===== config.mk =====
export PLATFORM = ihp-sg13g2
export DESIGN_NAME = nibble_serial_adder
export DESIGN_NICKNAME = d
export VERILOG_FILES = /design/src/rtl/nsa_pkg.sv /design/src/rtl/nibble_add4.sv /design/src/rtl/nibble_serial_adder.sv
export SDC_FILE = /design/constraint.sdc
export NUM_CORES = 1
export LEC_CHECK = 0
export BUFFER_PORTS_ARGS = -buffer_cell sg13g2_buf_2
export CORE_AREA = 22 22 87 154
export DETAILED_ROUTE_END_ITERATION = 10
export DIE_AREA = 0 0 109 176
export PLACE_DENSITY_LB_ADDON = 0.2
export SETUP_SLACK_MARGIN = 0.15
export SLEW_MARGIN = 0
export SYNTH_ARGS = -nofsm -noshare
export SYNTH_HDL_FRONTEND = slang
export SYNTH_SLANG_ARGS = --single-unit

===== constraint.sdc =====
create_clock -name clk -period 2.27 [get_ports clk]
set_input_delay 0.227 -clock clk [delete_from_list [all_inputs] [get_ports clk]]
set_output_delay 0.227 -clock clk [all_outputs]
set_load 0.005 [all_outputs]

===== src/rtl/nsa_pkg.sv =====
// Shared definitions for the nibble-serial adder: slice width, FSM encoding, index sizing.
package nsa_pkg;

  localparam int unsigned NIBBLE_W = 4;

  typedef enum logic [1:0] {
    IDLE = 2'd0,
    RUN  = 2'd1,
    DONE = 2'd2
  } state_e;

  // Nibble index width for a given operand width; never narrower than one bit.
  function automatic int unsigned idx_width(input int unsigned width);
    int unsigned nib;
    nib = width / NIBBLE_W;
    return (nib <= 1) ? 32'd1 : 32'($clog2(nib));
  endfunction

endpackage


===== src/rtl/nibble_add4.sv =====
// Combinational 4-bit adder slice; also exposes the carry into bit 3 for signed-overflow use.
module nibble_add4 (
  input  logic [3:0] a4,
  input  logic [3:0] b4,
  input  logic       ci,
  output logic [3:0] s4,
  output logic       co,
  output logic       c3
);

  logic [3:0] low;
  logic [1:0] top;

  always_comb begin
    low = {1'b0, a4[2:0]} + {1'b0, b4[2:0]} + {3'b000, ci};
    top = {1'b0, a4[3]} + {1'b0, b4[3]} + {1'b0, low[3]};
    s4  = {top[0], low[2:0]};
    co  = top[1];
    c3  = low[3];
  end

endmodule


===== src/rtl/nibble_serial_adder.sv =====
// Multi-cycle WIDTH-bit adder processing one nibble per clock through a single 4-bit slice.
// Optional signed-overflow output enabled with macro NSA_SIGNED_OVF_EN.
module nibble_serial_adder
  import nsa_pkg::*;
#(
  parameter int unsigned WIDTH = 16
) (
  input  logic             clk,
  input  logic             rst_n,
  input  logic             in_valid,
  output logic             in_ready,
  input  logic [WIDTH-1:0] a,
  input  logic [WIDTH-1:0] b,
  input  logic             cin,
  output logic             out_valid,
  input  logic             out_ready,
  output logic [WIDTH-1:0] sum,
  output logic             cout,
`ifdef NSA_SIGNED_OVF_EN
  output logic             ovf,
`endif
  output logic             busy
);

  localparam int unsigned NIB   = WIDTH / NIBBLE_W;
  localparam int unsigned IDX_W = idx_width(WIDTH);

  generate
    if ((WIDTH < NIBBLE_W) || ((WIDTH % NIBBLE_W) != 0)) begin : g_bad_width
      $error("nibble_serial_adder: WIDTH must be a multiple of 4 and at least 4");
    end
  endgenerate

  state_e             state_q, state_d;
  logic [IDX_W-1:0]   idx_q;
  logic               carry_q;
  logic [WIDTH-1:0]   a_q, b_q;
  logic [3:0]         slice_s;
  logic               slice_co;
  logic               last_c;
  logic               accept_c;
`ifdef NSA_SIGNED_OVF_EN
  logic               slice_c3;
`else
  logic               slice_c3_unused;
`endif

  assign last_c   = (idx_q == IDX_W'(NIB - 1));
  assign accept_c = (state_q == IDLE) && in_valid;

  nibble_add4 u_slice (
    .a4 (a_q[idx_q*NIBBLE_W +: NIBBLE_W]),
    .b4 (b_q[idx_q*NIBBLE_W +: NIBBLE_W]),
    .ci (carry_q),
    .s4 (slice_s),
    .co (slice_co),
`ifdef NSA_SIGNED_OVF_EN
    .c3 (slice_c3)
`else
    .c3 (slice_c3_unused)
`endif
  );

  always_ff @(posedge clk or negedge rst_n) begin
    if (!rst_n) state_q <= IDLE;
    else        state_q <= state_d;
  end

  always_comb begin
    state_d = state_q;
    case (state_q)
      IDLE:    if (in_valid)  state_d = RUN;
      RUN:     if (last_c)    state_d = DONE;
      DONE:    if (out_ready) state_d = IDLE;
      default:                state_d = IDLE;
    endcase
  end

  // Handshake/status flags track the upcoming state so they change on the same edge.
  always_ff @(posedge clk or negedge rst_n) begin
    if (!rst_n) begin
      in_ready  <= 1'b1;
      out_valid <= 1'b0;
      busy      <= 1'b0;
    end else begin
      in_ready  <= (state_d == IDLE);
      out_valid <= (state_d == DONE);
      busy      <= (state_d == RUN) || (state_d == DONE);
    end
  end

  always_ff @(posedge clk or negedge rst_n) begin
    if (!rst_n) begin
      a_q     <= '0;
      b_q     <= '0;
      carry_q <= 1'b0;
      idx_q   <= '0;
      sum     <= '0;
      cout    <= 1'b0;
`ifdef NSA_SIGNED_OVF_EN
      ovf     <= 1'b0;
`endif
    end else if (accept_c) begin
      a_q     <= a;
      b_q     <= b;
      carry_q <= cin;
      idx_q   <= '0;
      sum     <= '0;
    end else if (state_q == RUN) begin
      sum[idx_q*NIBBLE_W +: NIBBLE_W] <= slice_s;
      carry_q <= slice_co;
      idx_q   <= idx_q + IDX_W'(1);
      if (last_c) begin
        cout <= slice_co;
`ifdef NSA_SIGNED_OVF_EN
        ovf  <= slice_co ^ slice_c3;
`endif
      end
    end
  end

endmodule


==> results.md, run 1 <==
- DR vias/cell: approximately 6.2
- Minimum clock period: 1.71 ns
- Slew @ Worst Pin: 0.301 ns
- Crit-path slowest cell: mux4_1
- Cells after synthesis: 211
- Rows: 34
- Worst path cell trace: buf_1, mux4_1, a22oi_1, a221oi_1, nor4_2, nand2_2, o21ai_1
- First-pass GRT wire length: 12400 um
- Total number of vias: 1758
- Crit path kind: reg -> reg
- Final hold vios: 0
- Share of cells above drive strength 1: 23.9%
- Max incr delay on CP: 0.36 ns
- Initial drt markers: 97
- Worst hold margin: around 0.18 ns
- Yosys cell types: 28
- DRT Wirelength: ~7900 um
- Grt ovf: 0
- CTS clk-pin slew, worst paths: 0.05 ns
- Die height: 176 um
- Avg WL per Cell: about 28 um
- Most common flop cell mapped by yosys: dfrbpq_1
- Delay-heaviest family, CP: compound AO/OA/AOI/OAI gates
- Clock skew: 0.00581 ns
- CP Buf/Inv Count: 1
- Syn Area/Cell: ~23 um^2
- DRC violations left: 0
- Hold Crit Start: a[8]
- Postcts setup bufs: 0
- CTS H-tree lvls: 3
- Largest net degree at the start of global routing: 9
- Relative slew margins: approximately 88%
- Crit. End Element: register
- Unrepaired setup endpoints after global routing: false
- Gpl congestion: 0.529
- Commonest cells in the netlist: dfrbpq_1, mux2_1, o21ai_1
- NumNets Final: 323
- Final ANT Viol Nets: 0
- Sum Neg Setup Slack: 0 ns
- Initial DRT Pass Iterations: 4
- Worst path arrival time: between 1.5 and 2 ns
- CTS resizes: 0
- Yosys reg bits: 56
- DP Wirelength: 6690 um
- Worst-path maximum fanout: 8
- CTS Sinks: 56
- Die Wd: 109 um
- Reg2Reg Launch Point: idx_q[0]
- P&R area growth vs syn: 12.8%
- Post-Syn Nets: 248
- Crit. Startpoint: idx_q[0]
- Fmax: 0.585 GHz
- Cell area after synthesis: approximately 4800 um^2
- Register area share after synthesis: a little under three fifths
- Initial antenna violation count: 0
- Post-route insts no fill: 284
- Clock Path Buffers: 2
- # Taps: 0
- Final setup violation count: 0
- Yosys top cell by area: dfrbpq_1
- Max-capacitance violation count: 0
- Total CTS buffers: 9
- Fill count: 407
- Core area: roughly 8300 um^2
- CTS Hold Buffers Added: 0
- Synth area leaders: dfrbpq_1, mux2_1, mux4_1, o21ai_1, nand2_1
- Inserted Diodes: 0
- Synth Warn #: 1
- Tcrit/Tclk final: 75.3%
- CTS tree: done
- Root Buffer: buf_4
- Vias in the first global route: 1800
- Critical path required time: 2.37 ns
- Clock Latency Late Sink: approximately 0.23 ns
- Die area: 19200 um^2
- Dpl cells: 275
- Boundary pin count: 57
- Max Transition Viols Final: 0
- Max-fanout violation count: 0
- Hold Path Class: in -> reg
- Status: finished clean
- Most common cell in the netlist: dfrbpq_1
- CP startpoint kind: register
- Initial core utilization: a little under three fifths
- Gr usage total: around 6.1%
- Synth top area share: about 57%
- Number of port buffers: 56
==> path summary, 6_finish.rpt <==
| check | slack [ns] | cells past startpoint | end |
|---|---|---|---|
| setup / recovery | 0.56 | 7 | sum[11] |
| hold / removal | 0.18 | 2 | a_q[8] |
| setup reg to reg | 0.56 | 7 | sum[11] |
| hold reg to reg | 0.28 | 2 | sum[2] |
| max in group asynchronous | 1.53 | 3 | sum[9] |
| min in group asynchronous | 0.22 | 1 | b_q[1] |
==> routing by layer <==
metal | global-route usage, % | wire length [um] | vias to the layer above
Metal3 | 7.97 | 3020 | 34
Metal5 | 0 | 3 | -
Metal2 | 17.8 | 4630 | 767
Metal4 | 0 | 240 | 2
Metal1 | - | - | 955
==> sequential cells by signal, indices dropped and copies added (netlist names) <==
| signal | flops |
|---|---|
| sum | 16 |
| idx_q | 2 |
| b_q | 16 |
| cout | 1 |
| carry_q | 1 |
| in_ready | 1 |
| a_q | 16 |
| busy | 1 |
| out_valid | 1 |
| state_q | 1 |
==> placed cells by master, fill, tap and decap left out <==
cell type / Yosys / final
a21oi_1: 4 / 4
a221oi_1: 3 / 3
a22oi_1: 4 / 4
and2_1: 5 / 5
and3_1: 1 / 1
and4_1: 1 / 1
buf_1: 9 / 20
buf_2: 1 / 57
buf_4: 1 / 9
dfrbpq_1: 56 / 56
inv_1: 4 / 4
mux2_1: 33 / 33
mux4_1: 8 / 8
nand2_1: 17 / 17
nand2_2: 1 / 1
nand2b_1: 3 / 3
nand3_1: 11 / 11
nand3b_1: 1 / 1
nor2_1: 5 / 5
nor2b_1: 4 / 4
nor3_1: 1 / 1
nor4_2: 1 / 1
o21ai_1: 24 / 24
or2_1: 3 / 3
or3_1: 1 / 1
xnor2_1: 4 / 4
xor2_1: 3 / 3
==> kinds of logic (layout without fill, tap and decap cells) <==
logic type                count (synthesis)  in the layout  share of synthesized area [%]
xor gates and xnor gates                  7              7                           2.13
DFF                                      56             56                           57.4
buffers and inverters                    17             90                           4.21
AOI/OAI and AO/OA                        35             35                           7.13
and+or+nand+nor                          55             55                           10.2
muxes                                    41             41                           18.9
==> final cells by class <==
cell class                      count  area (um^2)  area share (%)
Sequential cell                    56         2740            50.9
Multi-Input combinational cell    138         1840            34.0
Timing Repair Buffer               77          662            12.3
Clock buffer                        9          131            2.42
Inverter                            4         21.8           0.404
==> metrics by stage <==
stage          util, %  cell area, um^2  setup WS (ns)
2_1_floorplan        -             4780          0.876
3_3_place_gp      63.2             5260          0.641
3_5_place_dp      63.2             5260          0.563
4_1_cts           64.8             5390          0.552
5_1_grt           64.8             5390          0.421
6_report          64.8             5390          0.561
Power of run 1 is left out: the tool's default activity adds up to more than one toggle a clock period on the data nets, which glitch-free logic cannot reach.
==> run 2: changes to the inputs <==
--- a/config.mk
+++ b/config.mk
@@ -5,10 +5,11 @@
 export SDC_FILE = /design/constraint.sdc
 export NUM_CORES = 1
 export LEC_CHECK = 0
+export ABC_AREA = 1
 export BUFFER_PORTS_ARGS = -buffer_cell sg13g2_buf_2
-export CORE_AREA = 22 22 87 154
+export CORE_AREA = 22 22 92 164
 export DETAILED_ROUTE_END_ITERATION = 10
-export DIE_AREA = 0 0 109 176
+export DIE_AREA = 0 0 114 186
 export PLACE_DENSITY_LB_ADDON = 0.2
 export SETUP_SLACK_MARGIN = 0.15
 export SLEW_MARGIN = 0
==> constraint.sdc (replaced) <==
create_clock -name clk -period 1.4 [get_ports clk]
set_input_delay 0.14 -clock clk [delete_from_list [all_inputs] [get_ports clk]]
set_output_delay 0.14 -clock clk [all_outputs]
set_load 0.005 [all_outputs]
==> run 2 against run 1 <==
  * The flow now finishes with violations (setup timing)
  * Utilization down 4.7 points
  * Design area is 8.4% higher
  * Hold slack lost 0.044 ns
  * Non-clock buffer count increased by 32
  * Die area rose by 11%
  * Via count grew 20%
  * Wire length is 24% higher
  * Cell count is 30% higher
  * Flip-flop and latch count unchanged
  * Sequential share of layout area shrank 3.9 points
  * Critical endpoint is now sum[7]
  * Largest cell class unchanged
==> results.md, run 2 <==
- DP Wirelength: 7450 um
- CTS H-tree lvls: 3
- Critical path required time: 1.46 ns
- Crit. End Element: register
- Clock Path Buffers: 2
- Final hold vios: 0
- Die height: 186 um
- Relative slew margins: between 90% and 100%
- Most common cell in the netlist: nand2_1
- Synth Warn #: 1
- Inserted Diodes: 0
- Unrepaired setup endpoints after global routing: true
- Post-Syn Nets: 288
- Final setup violation count: 7
- Die area: roughly 21000 um^2
- Crit path kind: reg -> reg
- Hold Path Class: in -> reg
- Setup WS post-layout: -0.0314 ns
- Worst-path maximum fanout: 5
- Worst hold margin: 0.134 ns
- Rows: 37
- Yosys cell types: 24
- Cells after synthesis: 251
- Commonest non-fill, non-tap cell in the layout: buf_2
- Most common flop cell mapped by yosys: dfrbpq_1
- NumNets Final: ~400
- Max Transition Viols Final: 0
- Worst path arrival time: 1.50 ns
- Synth area leaders: dfrbpq_1, mux2_1, nand2_1, o21ai_1, nand3_1
- Largest regs: a_q x16, b_q x16, sum x16
- Largest net degree at the start of global routing: 9
- Violated checks: setup timing
- Total number of vias: 2113
- Core area: 9730 um^2
- Placed cell area: 5330 um^2
- Final ANT Viol Nets: 0
- Syn Area/Cell: 18.4 um^2
- Design area: just under 6000 um^2
- Cell area after synthesis: 4630 um^2
- CP startpoint kind: register
- Status: finished with violations
- CTS Sinks: 56
- P&R area growth vs syn: 26.3%
- Number of port buffers: 56
- Root Buffer: buf_8
- Avg WL per Cell: 26.6 um
- # Taps: 0
- Grt ovf: 0
- Initial drt markers: roughly 110
- Gpl congestion: 0.496
- Slew @ Worst Pin: 0.235 ns
- Synth top area share: 59.3%
- Die Wd: 114 um
- CTS tree: done
- Yosys reg bits: 56
- DR vias/cell: 5.73
- Max-capacitance violation count: 0
- Most frequent cells in the layout: buf_2, dfrbpq_1, nand2_1
- Gr usage total: 6.82%
- Tcrit/Tclk final: 102%
- DRC violations left: 0
- Register area share after synthesis: 59.3%
- Clock skew: 0.00328 ns
- Total CTS buffers: 9
- Initial antenna violation count: 0
- DRT Wirelength: 9810 um
- Reg2reg setup slack: -0.03 ns
- Share of cells above drive strength 1: 29.5%
- First-pass GRT wire length: 14800 um
- Clock Latency Late Sink: ~0.18 ns
- Initial core utilization: a little under half
- Pre-CTS WS: -0.0476 ns
- Yosys top cell by area: dfrbpq_1
- Commonest cells in the netlist: nand2_1, dfrbpq_1, mux2_1
- Boundary pin count: 57
- Fmax: 0.699 GHz
- Max-fanout violation count: 0
- Minimum clock period: 1.43 ns
- CTS clk-pin slew, worst paths: 0.03 ns
- Vias in the first global route: around 2100
- Initial DRT Pass Iterations: 4
## run 2: changes by cell type after synthesis, moves of 5 or more
cell,change
nor2_1,+10
mux4_1,-8
mux2_1,-5
inv_1,+17
and2_1,-5
nand2_1,+41
## run 2: timing repair
| action | in CTS | in global routing |
|---|---|---|
| setup buffers | 20 | 2 |
| gates resized for setup | 17 | 11 |
| gates cloned | 0 | 0 |
| setup endpoints to repair | 14 | 17 |
| hold buffers | 0 | 0 |
| pin swaps | 11 | 8 |
## run 2: critical path, stage by stage, from the launching register on
cell and delay (ns):
dfrbpq_2 0.23, inv_4 0.05, nand2_2 0.08, buf_1 0.09, buf_1 0.07, buf_2 0.08, buf_2 0.08, buf_2 0.07
buf_2 0.07, buf_1 0.06, buf_1 0.06, buf_2 0.07, nor2_2 0.09, buf_1 0.10, nand3_1 0.08, nand2_1 0.04
## run 2: area by class of cell
type	count	area [um^2]
inverter	23	138
clock buffer	15	256
sequential	56	2750
multi-input combinational	166	1750
timing repair buffer	109	956
fill	532	3890
## run 2: metrics by stage
step | instances | TNS (ns) | utilization (%)
global route | 369 | -1.43 | 60.1
CTS | 367 | 0 | 59.6
detailed placement | 332 | -0.208 | 54.7
finish | 369 | -0.126 | 60.1
global placement | 332 | -0.000438 | 54.7
floorplan | 251 | 0 | -
## run 2: layer usage
| metal | vias to the layer above | track usage [%] | routed length [um] |
|---|---|---|---|
| Metal2 | 937 | 19.1 | 5690 |
| Metal1 | 1114 | - | - |
| Metal3 | 62 | 9.15 | 3750 |
| Metal4 | 0 | 0.300 | 370 |
| Metal5 | - | 0 | 0 |
## run 2: logic make-up after synthesis
logic type | count (synthesis) | synth area share [%]
flip-flops | 56 | 59.3
AND/OR/NAND/NOR | 101 | 17.5
buffers and inverters | 29 | 4.08
AO/OA/AOI/OAI | 33 | 6.90
multiplexers | 28 | 11.0
XOR/XNOR | 4 | 1.25
## run 2: worst paths after layout
check / start / cells past startpoint / end
hold reg to reg: sum[14] / 2 / sum[14]
min in group asynchronous: rst_n / 2 / b_q[2]
max in group asynchronous: rst_n / 3 / sum[6]
hold / removal: a[13] / 3 / a_q[13]
setup / recovery: idx_q[1] / 15 / sum[7]
setup reg to reg: idx_q[1] / 15 / sum[7]
Power of run 2 is left out for the same reason.
==> run 3: changes to the inputs <==
--- a/config.mk
+++ b/config.mk
@@ -7,9 +7,9 @@
 export LEC_CHECK = 0
 export ABC_AREA = 1
 export BUFFER_PORTS_ARGS = -buffer_cell sg13g2_buf_2
-export CORE_AREA = 22 22 92 164
+export CORE_AREA = 22 22 112 133
 export DETAILED_ROUTE_END_ITERATION = 10
-export DIE_AREA = 0 0 114 186
+export DIE_AREA = 0 0 134 155
 export PLACE_DENSITY_LB_ADDON = 0.2
 export SETUP_SLACK_MARGIN = 0.15
 export SLEW_MARGIN = 0
==> run 3 against run 2 <==
  * The run still ends with setup timing unresolved
  * Worst setup slack lost 0.049 ns
  * Fmax is 3.3% lower
  * Sequential share of layout area up 1.5 points
  * Flip-flop and latch count stayed put
  * Register-to-register slack lost 0.05 ns
  * Critical path depth down 3
  * Critical path type unchanged
  * Critical endpoint is now cout
==> results.md, run 3 (synthesis results as in run 2) <==
- Status: finished with violations
- Violated checks: setup timing
- First-pass GRT wire length: 13300 um
- Total CTS buffers: 9
- Boundary pin count: 57
- Placed cell area: 5300 um^2
- Vias in the first global route: 2092
- Initial core utilization: 47.0%
- Die Wd: 134 um
- Reg2Reg Launch Point: idx_q[0]
- CTS H-tree lvls: 3
- Inserted Diodes: 0
- Max Transition Viols Final: 0
- Hold Path End: a_q[5]
- GRT Max-Usage Layer: Metal2
- CTS Hold Buffers Added: 0
- Post-route insts no fill: ~360
- Largest net degree at the start of global routing: 9
- Die height: around 160 um
- CTS tree: done
- Delay-heaviest family, CP: compound AO/OA/AOI/OAI gates
- R2r endpoint: cout
- Root Buffer: buf_4
- Fill count: between 500 and 600
- Initial drt markers: 108
- Core area: 9840 um^2
- Grt ovf: 0
- Tcrit/Tclk final: 106%
- DRC violations left: 0
- Slew @ Worst Pin: 0.258 ns
- Max-capacitance violation count: 0
- Reg2reg setup slack: -0.08 ns
- Critical path required time: roughly 1.5 ns
- Clock skew: 0.0108 ns
- Metal2 Use GR: 15.4%
- Crit path kind: reg -> reg
- Worst path cell trace: buf_1, nand2_2, o21ai_1, nor2_2, xnor2_1, o21ai_1, nand2_2, buf_1, a21oi_2, a21oi_2, buf_1, a21oi_1
- Gpl congestion: 0.499
- CP startpoint kind: register
- CTS Sinks: 56
- Reg2reg path depth: 12
- Initial DRT Pass Iterations: 4
- Share of cells above drive strength 1: 26.2%
- Final core occ: 57.6%
- Metal3 Track Usage GR: 8.89%
- Hold Path Depth: 3
- Largest regs: a_q x16, b_q x16, sum x16
- Number of port buffers: between 50 and 60
- Final hold vios: 0
- Max incr delay on CP: 0.24 ns
- Commonest non-fill, non-tap cell in the layout: buf_2
- Relative slew margins: between 80 and 90%
- Crit-path slowest cell: dfrbpq_2
- Clock Latency Late Sink: 0.25 ns
- Rows: 29
- Unrepaired setup endpoints after global routing: true
- Max-fanout violation count: 0
- Hold Path Class: in -> reg
- P&R area growth vs syn: 22.5%
- Worst-path maximum fanout: 8
- Total number of vias: 2002
- Gr usage total: 5.86%
- Crit. End Element: register
- Final setup violation count: 12
- Minimum clock period: 1.48 ns
- Clock Path Buffers: 2
- Metal4 Use GR: 0%
- CP Buf/Inv Count: 3
- Hold Crit Start: a[5]
- Design area: approximately 5700 um^2
- Initial antenna violation count: 0
- # Taps: 0
- Setup WS post-layout: -0.0807 ns
- CTS clk-pin slew, worst paths: 0.06 ns
- Critical Path Most Common Cell: buf_1
- NumNets Final: 395
- Dpl cells: 330
- Die area: roughly 21000 um^2
- Avg WL per Cell: between 20 and 25 um
- Fmax: between 0.6 and 0.7 GHz
- Pre-CTS WS: -0.0468 ns
- DRT Wirelength: about 8500 um
- DR vias/cell: ~5.5
- Worst path arrival time: 1.61 ns
- DP Wirelength: 6610 um
- Final ANT Viol Nets: 0
- Most frequent cells in the layout: buf_2, dfrbpq_1, nand2_1
-- run 3: cell types whose count changed in the layout (fill, tap and decap cells not counted), moves of 2 or more --
cell and change:
nor2_2 -4, nor2_1 +4, inv_1 +2, buf_8 -10
buf_4 +9, buf_1 +2, buf_2 -8
-- run 3: timing repair --
item | CTS | global route
resized for setup | 8 | 7
pin swaps | 13 | 11
endpoints found under the setup margin | 10 | 14
setup buffers | 14 | 3
cloned | 0 | 0
-- run 3: worst max path at each step --
stage | to | depth (start not counted) | start
after floorplan | sum[15] | 13 | idx_q[0]
after global placement | sum[11] | 11 | idx_q[1]
after detailed placement | sum[7] | 12 | idx_q[0]
after CTS | sum[7] | 14 | idx_q[0]
after global routing | sum[7] | 14 | idx_q[0]
final | cout | 12 | idx_q[0]
-- run 3: metal layers --
| layer | share of wire [%] | routed length (um) |
|---|---|---|
| Metal2 | 55 | 4620 |
| Metal3 | 44 | 3740 |
| Metal4 | 1.3 | 106 |
| Metal5 | 0 | 0 |
-- run 3: per-stage QoR --
step	hold slack (ns)	TNS, ns
floorplan	0.237	0
global placement	0.279	0
detailed placement	0.280	-0.151
CTS	0.0545	-0.0102
global route	0.0544	-2.02
finish	0.0631	-0.622
-- run 3: final cells by class --
type | count | area [um^2] | share of cell area, %
Sequential cell | 56 | 2750 | 48.5
Timing Repair Buffer | 102 | 875 | 15.4
Clock buffer | 15 | 174 | 3.07
Multi-Input combinational cell | 166 | 1740 | 30.7
Inverter | 23 | 131 | 2.30
-- run 3: worst min-delay path, stage by stage --
cell	delay, ns
buf_2	0.06
nand2_1	0.03
o21ai_1	0.04
Power of run 3 is left out for the same reason.
